File: src/rtl/imem_loader.sv
// -----------------------------------------------------------------------------
// imem_loader
//
// Write side of the instruction memory. A byte stream arrives over a
// valid/ready handshake and is packed into little-endian 32-bit words. The
// words are written to consecutive word addresses starting at 0. While a load
// is running, the CPU pipeline is held stalled.
//
// Handshake: a byte moves on a rising edge only when byteValid && byteReady.
// byteReady is high only while the loader is receiving. The source must hold
// byteData stable with byteValid high until it sees byteReady.
//
// Ports
//   clk              in   clock, rising edge
//   rst_n            in   asynchronous reset, active low
//   start            in   begin a load (looked at only when idle)
//   wordCount        in   number of words to load, captured with start
//   byteValid        in   byteData carries a valid byte
//   byteData         in   incoming byte
//   byteReady        out  loader takes a byte this cycle
//   memWriteEnable   out  one-cycle word write strobe
//   memWriteAddress  out  word address for the write
//   memWriteData     out  assembled word
//   busy             out  load in progress (receiving or writing)
//   cpuStall         out  same as busy; freezes PC/fetch
//   done             out  one-cycle pulse when a load completes
//   dbg_state_o      out  current FSM state, for observation only
// -----------------------------------------------------------------------------
module imem_loader #(
    parameter int ADDR_WIDTH = 10
) (
    input  logic                  clk,
    input  logic                  rst_n,
    input  logic                  start,
    input  logic [ADDR_WIDTH:0]   wordCount,
    input  logic                  byteValid,
    input  logic [7:0]            byteData,
    output logic                  byteReady,
    output logic                  memWriteEnable,
    output logic [ADDR_WIDTH-1:0] memWriteAddress,
    output logic [31:0]           memWriteData,
    output logic                  busy,
    output logic                  cpuStall,
    output logic                  done,
    output logic [1:0]            dbg_state_o
);

    typedef enum logic [1:0] {
        ST_IDLE  = 2'd0,
        ST_RECV  = 2'd1,
        ST_WRITE = 2'd2,
        ST_DONE  = 2'd3
    } state_e;

    // Memory depth; larger requests are clamped to this.
    localparam logic [ADDR_WIDTH:0] MAX_WORDS = {1'b1, {ADDR_WIDTH{1'b0}}};
    localparam logic [ADDR_WIDTH:0] ONE_WORD  = {{ADDR_WIDTH{1'b0}}, 1'b1};

    state_e                  state_q,      state_d;
    logic [1:0]              byte_idx_q,   byte_idx_d;
    logic [ADDR_WIDTH-1:0]   addr_q,       addr_d;
    logic [ADDR_WIDTH:0]     words_left_q, words_left_d;
    logic [31:0]             word_q,       word_d;

    // Registered outputs, computed from the next state.
    logic ready_q;
    logic we_q;
    logic busy_q;
    logic done_q;

    logic                xfer;
    logic [ADDR_WIDTH:0] count_clamped;

    assign xfer          = byteValid && ready_q;
    assign count_clamped = (wordCount > MAX_WORDS) ? MAX_WORDS : wordCount;

    // ------------------------------------------------------------------------
    // Next-state logic
    // ------------------------------------------------------------------------
    always_comb begin
        state_d      = state_q;
        byte_idx_d   = byte_idx_q;
        addr_d       = addr_q;
        words_left_d = words_left_q;
        word_d       = word_q;

        case (state_q)
            ST_IDLE: begin
                if (start) begin
                    words_left_d = count_clamped;
                    addr_d       = '0;
                    byte_idx_d   = 2'd0;
                    word_d       = '0;
                    state_d      = (count_clamped == '0) ? ST_DONE : ST_RECV;
                end
            end

            ST_RECV: begin
                if (xfer) begin
                    // Little-endian lane placement: first byte is the LSB.
                    case (byte_idx_q)
                        2'd0:    word_d[7:0]   = byteData;
                        2'd1:    word_d[15:8]  = byteData;
                        2'd2:    word_d[23:16] = byteData;
                        default: word_d[31:24] = byteData;
                    endcase
                    if (byte_idx_q == 2'd3) begin
                        byte_idx_d = 2'd0;
                        state_d    = ST_WRITE;
                    end else begin
                        byte_idx_d = byte_idx_q + 2'd1;
                    end
                end
            end

            ST_WRITE: begin
                // addr_q and word_q are stable for this whole cycle and drive
                // the memory port directly; they only advance on leaving.
                if (words_left_q == ONE_WORD) begin
                    state_d = ST_DONE;
                end else begin
                    words_left_d = words_left_q - ONE_WORD;
                    addr_d       = addr_q + 1'b1;
                    state_d      = ST_RECV;
                end
            end

            ST_DONE: begin
                state_d = ST_IDLE;
            end

            default: begin
                state_d = ST_IDLE;
            end
        endcase
    end

    // ------------------------------------------------------------------------
    // State and registered outputs
    // ------------------------------------------------------------------------
    always_ff @(posedge clk or negedge rst_n) begin
        if (!rst_n) begin
            state_q      <= ST_IDLE;
            byte_idx_q   <= 2'd0;
            addr_q       <= '0;
            words_left_q <= '0;
            word_q       <= '0;
            ready_q      <= 1'b0;
            we_q         <= 1'b0;
            busy_q       <= 1'b0;
            done_q       <= 1'b0;
        end else begin
            state_q      <= state_d;
            byte_idx_q   <= byte_idx_d;
            addr_q       <= addr_d;
            words_left_q <= words_left_d;
            word_q       <= word_d;
            ready_q      <= (state_d == ST_RECV);
            we_q         <= (state_d == ST_WRITE);
            busy_q       <= (state_d == ST_RECV) || (state_d == ST_WRITE);
            done_q       <= (state_d == ST_DONE);
        end
    end

    assign byteReady       = ready_q;
    assign memWriteEnable  = we_q;
    assign memWriteAddress = addr_q;
    assign memWriteData    = word_q;
    assign busy            = busy_q;
    assign cpuStall        = busy_q;
    assign done            = done_q;
    assign dbg_state_o     = state_q;

endmodule

File: config.mk
export PLATFORM = asap7
export DESIGN_NAME = imem_loader
export DESIGN_NICKNAME = d
export VERILOG_FILES = /design/src/rtl/imem_loader.sv
export SDC_FILE = /design/constraint.sdc
export NUM_CORES = 1
export LEC_CHECK = 0
export BUFFER_PORTS_ARGS = -buffer_cell BUFx2_ASAP7_75t_R
export CAP_MARGIN = 20
export CORE_MARGIN = 1
export CORE_UTILIZATION = 28
export CORNER = TC
export CTS_CLUSTER_SIZE = 28
export DETAILED_ROUTE_END_ITERATION = 16
export PLACE_DENSITY_LB_ADDON = 0.15
export SLEW_MARGIN = 20
export SYNTH_ARGS = -nofsm -noshare
export SYNTH_HDL_FRONTEND = slang
export SYNTH_SLANG_ARGS = --single-unit
File: constraint.sdc
# times in ps, capacitances in fF
create_clock -name clk -period 320 [get_ports clk]
set_input_delay 48 -clock clk [delete_from_list [all_inputs] [get_ports clk]]
set_output_delay 48 -clock clk [all_outputs]
set_load 1 [all_outputs]
Word-level counts from Yosys, hierarchy flattened
Cells that the tools add are included.

Output and inout port bits: 49. Word-level logic and storage cells: 71. Register bits: 61.

Eq/ne operators: 17. Add/sub/neg operators: 3. Reduce and logical (&&, ||, !) cells: 14. Order comparisons: 1. Muxes and demuxes: 24.

Operators by type and width (count): 32-bit two-way mux (2); 32-bit case mux with 2 select lines (1); 11-bit two-way mux (3); 8-bit two-way mux (4); 11-bit case mux with 2 select lines (1); 10-bit two-way mux (2); 10-bit case mux with 2 select lines (1); 2-bit two-way mux (8); 4-bit AND reduction (4); 2-bit == test (second input constant) (6); 11-bit by 1-bit == test with 1-bit output (second input constant) (1); 11-bit > comparator (second input constant) (1); 11-bit logical NOT (1); 11-bit by 1-bit subtractor with 11-bit output (second input constant) (1); 10-bit by 1-bit adder with 10-bit output (second input constant) (1); 2-bit inequality test (second input constant) (4); 2-bit case mux with 4 select lines (1); 2-bit by 1-bit == test with 1-bit output (second input constant) (3); 2-bit by 1-bit inequality test with 1-bit output (second input constant) (3); 3-bit AND reduction (2); 2-bit logical NOT (2); 2-bit case mux with 2 select lines (1); 2-bit nonzero test (2); 3-bit OR reduction (1); 3 further kinds (3).

Longest topological paths before layout
Gate-level depths: netlist (run 1).

Word-level depth: 8. Depth in mapped cells: 7.

Worst setup path before layout (run 1)
OpenSTA, ideal clock, no wires.

Path kind: register -> register. Start: reg words_left_q[4]. End: reg addr_q[3] (netlist: memWriteAddress[3]). Stages on the path, launching flop included: 7. Path slack: 42.1 ps. Data required time: 299.9 ps. Arrival time: 257.8 ps. Path buffers: 2. Cells stage by stage: DFFASRHQNx1 -> AND4x2 -> AND5x2 -> AO21x1 -> BUFx6f -> BUFx12f -> OA211x2.

Word-level cells in the longest chain between the ends: 3.

RTL lines: start: declaration (RTL line 62) `logic [ADDR_WIDTH:0] words_left_q, words_left_d;`; start signal: assignment (RTL line 156) `words_left_q <= words_left_d;`; 11-bit by 1-bit == test with 1-bit output (RTL line 119) `if (words_left_q == ONE_WORD) begin`; 2-bit inequality test (no source line); 3-bit AND reduction (no source line); end signal: assignment (RTL line 155) `addr_q <= addr_d;`; end: declaration (RTL line 61) `logic [ADDR_WIDTH-1:0] addr_q, addr_d;`.

Every way passes these cells. A chain may end at the register's enable or synchronous reset.

Final worst setup path (run 1)
Start: reg words_left_q[4]. End: reg addr_q[6] (netlist: memWriteAddress[6]).

Same word-level chain as after synthesis.

==> summary.txt, run 1 <==
Run status
  • Status: finished, final reports clean

Setup path
  • Cell Chain, Critical Path: AND4x2, AND5x2, AO21x1, BUFx3, OR3x1, AND3x2
  • Slowest cell on crit path: DFFASRHQNx1
  • CP Capture Type: register
  • Startpoint Class: register
  • Critical-path maximum fanout: 13
  • Critical path required time: 366 ps
  • Arrival time worst endpoint: about 340 ps
  • CP peak stage delay: 73 ps
  • Setup Crit Path Kind: reg -> reg

Placement
  • Placed inst area: 56.91 um2
  • RD Place Congestion: between 0.5 and 0.6
  • Port Buf Inserts: 71
  • Hpwl dp: 797 um
  • Post-placement setup slack: 30.84 ps

CTS
  • Max clock buf depth: 2
  • Setup bufs post-CTS: 0
  • Hold bufs inserted after CTS: 0
  • TritonCTS buffer count: 9
  • Clk sink count: 61
  • CTS tree: done
  • Reg clk slew, reported paths: 23 ps
  • Post-CTS sizing: 0
  • Root Buffer: BUFx4
  • H-tree depth: 3
  • Clock Latency Late Sink: 63 ps

Timing
  • Final period util: 0.9165
  • Min cycle time layout: 293.3 ps
  • Slack of the critical path: between 20 and 30 ps
  • Skew final: 4.028 ps
  • Setup TNS: 0 ps
  • Final Hold Fails: 0
  • RSZ-0062 raised after global routing: no
  • Fin. max-slew vios: 0
  • Worst-margin pin slew: about 130 ps
  • Setup Viol. Count Final: 0
  • Relative slew slack: 0.5856
  • Peak Freq: about 3400 MHz

Synthesis
  • Mapped Cells: 332
  • Share of flip-flops with an asynchronous set or reset: 1.000
  • Post-synthesis cell area: 47.08 um2
  • Ys Warns: 1
  • #FFs+latches synth: just over 60
  • Yosys cell types: 38
  • Register area share after synthesis: 0.4912
  • Synth top area share: 0.4912
  • Synth top area cells: DFFASRHQNx1 49%, AO21x1 9.5%, INVx1 5.1%
  • Post-synth top area cell: DFFASRHQNx1
  • Top FF cell, synth: DFFASRHQNx1
  • Synth top cells by count: 61 x DFFASRHQNx1, 55 x INVx1, 51 x AO21x1
  • Syn avg cell area: 0.1418 um2
  • Top-count cell post-synth: DFFASRHQNx1

Die
  • Io pins: just over 70
  • Initial core utilization: 0.2875
  • Area of the core: 163.8 um2
  • Core Rows: 47
  • Chip height: 14.97 um
  • Die Width: 14.97 um
  • Die Footprint: between 200 and 250 um2

Global routing
  • First-pass GRT wire length: 1678 um
  • Overall global routing resource usage: 0.05916
  • Largest net degree at the start of global routing: 34
  • Vias in the first global route: 3186
  • GRT overflow: 0

Routing
  • Wire length on M2: ~430 um
  • Post-DRT Antenna Nets: 0
  • Routed wire length on M3: between 500 and 600 um
  • Final WL: between 1000 and 1500 um
  • DR pass1 iterations: 3
  • M4 WL: around 85 um
  • Vias per cell: a little over 6
  • Vias after detailed routing: 3429
  • Residual DRC count: 0
  • Routed wire per std cell: ~1.9 um
  • DR iter-0 viols: 78

Layout
  • Layout area overhead: 24.74%
  • Multi-input gate area: 19.55 um2
  • Sequential cell area: between 20 and 25 um2
  • Antenna diodes: 0
  • Finished Cell Area: 58.73 um2
  • Post-layout nets: slightly below 500
  • Layout cell share with drive strength beyond 1: 0.2981
  • Fill cell count: 856
  • Fin util: 0.3586

Power
  • P_leak: between 30 and 40 nW
  • Pwr dens: approximately 17000 nW/um2
  • Maximum vdd drop: between 3000 and 4000 uV
  • Power, Total: 1.011 mW

Min path
  • Hold Crit Class: in -> async

Run
  • MaxCap Viol Count: 0
-- registers in the layout, indices dropped and copies added, names as in the netlist --
| register | cells |
|---|---|
| byte_idx_q | 2 |
| memWriteData | 32 |
| busy | 1 |
| memWriteAddress | 10 |
| memWriteEnable | 1 |
| done | 1 |
| words_left_q | 11 |
| byteReady | 1 |
| dbg_state_o | 2 |
-- final cells by class --
| type | count | area share |
|---|---|---|
| Sequential cell | 61 | 0.3937 |
| Timing Repair Buffer | 83 | 0.1070 |
| Tap cell | 94 | 0.04667 |
| Multi-Input combinational cell | 195 | 0.3329 |
| Clock buffer | 11 | 0.02259 |
| Inverter | 57 | 0.04320 |
| Tie cell | 61 | 0.04543 |
| Clock inverter | 5 | 0.008441 |
-- kinds of logic (layout without fill, tap and decap cells) --
group,after synthesis,count (layout),share of synthesized area
simple gates,97,97,0.1960
compound gates,97,97,0.2159
buf+inv,75,156,0.09260
flops,61,61,0.4912
xor+xnor,1,1,0.003407
other cells,1,61,0.0009291
-- power breakdown --
group	switching, mW	internal [mW]	leakage (nW)
Sequential	0.0662	0.312	9.87
Combinational	0.231	0.221	27.1
Clock	0.0959	0.0855	2.30
Total	0.393	0.618	39.3
-- worst max-delay path, delay by kind of cell (launching register included) --
kind | cells | cell delay, ps
AO/OA/AOI/OAI | 1 | 26
buffers and inverters | 1 | 35
flip-flops | 1 | 73
AND/OR/NAND/NOR | 4 | 141
-- final timing paths --
path	from	to	slack, ps	cells after the start
worst max-delay path	words_left_q[4]	memWriteAddress[6]	27	6
worst min-delay path	rst_n	memWriteData[21]	2	1
worst max register to register	words_left_q[4]	memWriteAddress[6]	27	6
worst min register to register	words_left_q[7]	words_left_q[7]	60	1
max in group asynchronous	rst_n	memWriteAddress[5]	227	2
min in group clk	wordCount[9]	words_left_q[9]	6	3
-- per-stage QoR --
| stage | std cells | hold WS (ps) |
|---|---|---|
| 2_1_floorplan | 392 | 26.84 |
| 3_5_place_dp | 551 | 60.65 |
| 3_3_place_gp | 551 | 59.80 |
| 6_report | 567 | 2.049 |
| 5_1_grt | 567 | 1.160 |
| 4_1_cts | 567 | 2.262 |
-- cells in the final DEF, fill, tap and decap left out, types with 5 or more instances in the layout --
cell type	count
NOR2x1	27
AND2x2	11
AO21x1	51
BUFx3	11
INVx1	55
TIEHIx1	61
AND3x1	26
BUFx2	71
OA21x2	9
OAI21x1	7
OR4x1	5
NAND2x1	9
BUFx4	9
DFFASRHQNx1	61
OA211x2	9
AOI21x1	7
-- layer usage --
layer	vias to the layer above	part of all wire	track usage
M2	1910	0.40	0.1287
M4	43	0.080	0.02656
M5	0	0.032	0.01672
M7	-	0	0
M3	157	0.48	0.1173
M1	1319	-	-
M6	0	0	0
Power figures use the tool's default switching activity.
==> inputs of run 2 (changes only) <==
CORE_UTILIZATION = 51   (was 28)
clock period = 240 ps   (was 320 ps; I/O delays follow)
==> summary.txt, run 2 (synthesis results as in run 1) <==
Run status
  • Status: complete, but fails checks
  • Failing checks: setup timing

CTS
  • Clock Latency Late Sink: 65 ps
  • Clk sink count: 61
  • H-tree depth: 3
  • Reg clk slew, reported paths: approximately 37 ps
  • TritonCTS buffer count: 9
  • Root Buffer: BUFx2
  • CTS tree: done
  • Max clock buf depth: 2

Timing
  • Final period util: 1.089
  • WHS: roughly 4.7 ps
  • Relative slew slack: 0.7120
  • Final Hold Fails: 0
  • Fin. max-slew vios: 0
  • Worst-margin pin slew: 92.15 ps
  • Setup Viol. Count Final: 56
  • Setup TNS: -752.9 ps
  • RSZ-0062 raised after global routing: yes
  • Slack of the critical path: -21.45 ps
  • Peak Freq: 3825 MHz
  • Min cycle time layout: 261.5 ps
  • Skew final: between 5 and 6 ps

Global routing
  • Overall global routing resource usage: 0.09888
  • GRT overflow: 0
  • Vias in the first global route: 3753
  • First-pass GRT wire length: 1721 um
  • Largest net degree at the start of global routing: 45

Layout
  • Multi-input gate area: ~21 um2
  • Final Non-Filler Cells: 619
  • Layout cell share with drive strength beyond 1: 0.4463
  • Sequential cell area: 23.12 um2
  • Finished Cell Area: 67.18 um2
  • Post-layout nets: roughly 570
  • Fin util: 0.7438
  • Commonest non-fill, non-tap cell in the layout: BUFx2
  • Antenna diodes: 0
  • Most frequent cells in the layout: 95 x BUFx2, 61 x DFFASRHQNx1, 61 x TIEHIx1
  • Layout area overhead: 42.71%
  • Max reg flops: 32
  • Fill cell count: 485

Power
  • P_leak: ~56 nW
  • Maximum vdd drop: between 8000 and 9000 uV
  • Power, Total: 1.540 mW
  • Pwr dens: 22930 nW/um2

Placement
  • RD Place Congestion: 0.5469
  • Port Buf Inserts: 71
  • Hpwl dp: between 700 and 800 um
  • Placed inst area: 60.89 um2
  • Post-placement setup slack: -17.27 ps
  • Cell count after placement: 571

Setup path
  • Slowest cell on crit path: DFFASRHQNx1
  • Arrival time worst endpoint: just over 300 ps
  • Cell Chain, Critical Path: AND4x2, AND5x2, AO21x2, BUFx6f, OR3x1, AND3x2
  • Crit. Startpoint: words_left_q[6]
  • CP delay by family, top: simple AND/OR/NAND/NOR gates
  • WP depth: 6
  • Worst R2R End: memWriteAddress[6]
  • Critical path required time: a little under 300 ps
  • R2R Path Start: words_left_q[6]
  • Critical-path maximum fanout: 8
  • Startpoint Class: register
  • Internal reg-to-reg setup slack: -21 ps
  • Buf/Inv on CP: 1
  • Setup Crit Path Kind: reg -> reg
  • Worst Reg-to-Reg Cells: 6
  • CP Capture Type: register
  • CP peak stage delay: 67 ps

Routing
  • DR iter-0 viols: ~110
  • Routed wire per std cell: between 1.5 and 2 um
  • Residual DRC count: 0
  • Final WL: 1063 um
  • DR pass1 iterations: 4
  • Vias per cell: 6.134
  • Post-DRT Antenna Nets: 0
  • Vias after detailed routing: 3797

Min path
  • Hold Crit Class: in -> reg
  • Min-delay src: wordCount[8]
  • Hold EP: words_left_q[8]
  • Hold path cells: 3

Run
  • MaxCap Viol Count: 0

Die
  • Chip height: 11.61 um
  • Initial core utilization: 0.5212
  • Io pins: 72
  • Die Footprint: 134.7 um2
  • Area of the core: 90.32 um2
  • Core Rows: 35
  • Die Width: 11.61 um
-- run 2: power breakdown --
part           total (mW)  internal [mW]  leakage [nW]  switching (mW)
clock               0.197         0.0686          1.59           0.129
combinational       0.850          0.462          44.1           0.387
sequential          0.494          0.414          9.87          0.0797
-- run 2: worst max-delay path by stage --
stage / to / slack, ps
final: memWriteAddress[6] / -21
after global routing: memWriteData[16] / -27
after CTS: memWriteAddress[6] / -21
after detailed placement: memWriteAddress[6] / -17
after global placement: memWriteAddress[6] / -12
after floorplan: memWriteAddress[3] / -30
-- run 2: what timing repair did --
item | CTS | global route
setup buffers | 8 | 6
endpoints found under the hold margin | 22 | 5
endpoints found under the setup margin | 53 | 60
hold buffers | 8 | 5
pin swaps | 15 | 16
cloned | 4 | 1
gates resized for setup | 25 | 28
-- run 2: metal layers --
metal / track usage / vias up / share of wire / wire (um)
M7: 0 / - / 0 / 0
M1: - / 1471 / - / -
M4: 0.02542 / 50 / 0.088 / 94
M2: 0.1979 / 2025 / 0.33 / 346
M5: 0.04224 / 0 / 0.049 / 52
M3: 0.2170 / 251 / 0.54 / 569
M6: 0 / 0 / 0 / 0
-- run 2: tightest hold or removal path, stage by stage --
cell	delay, ps
BUFx2	16
AO32x1	19
AO21x1	20
-- run 2: cell type report --
cell class              instances  share of cell area
clock buffers                  10             0.01280
clock inverters                 6            0.008247
inverters                      57             0.03841
multi-input cells             195              0.3097
flip-flops and latches         61              0.3442
well taps                      70             0.03038
tie cells                      61             0.03971
repair buffers                159              0.2166
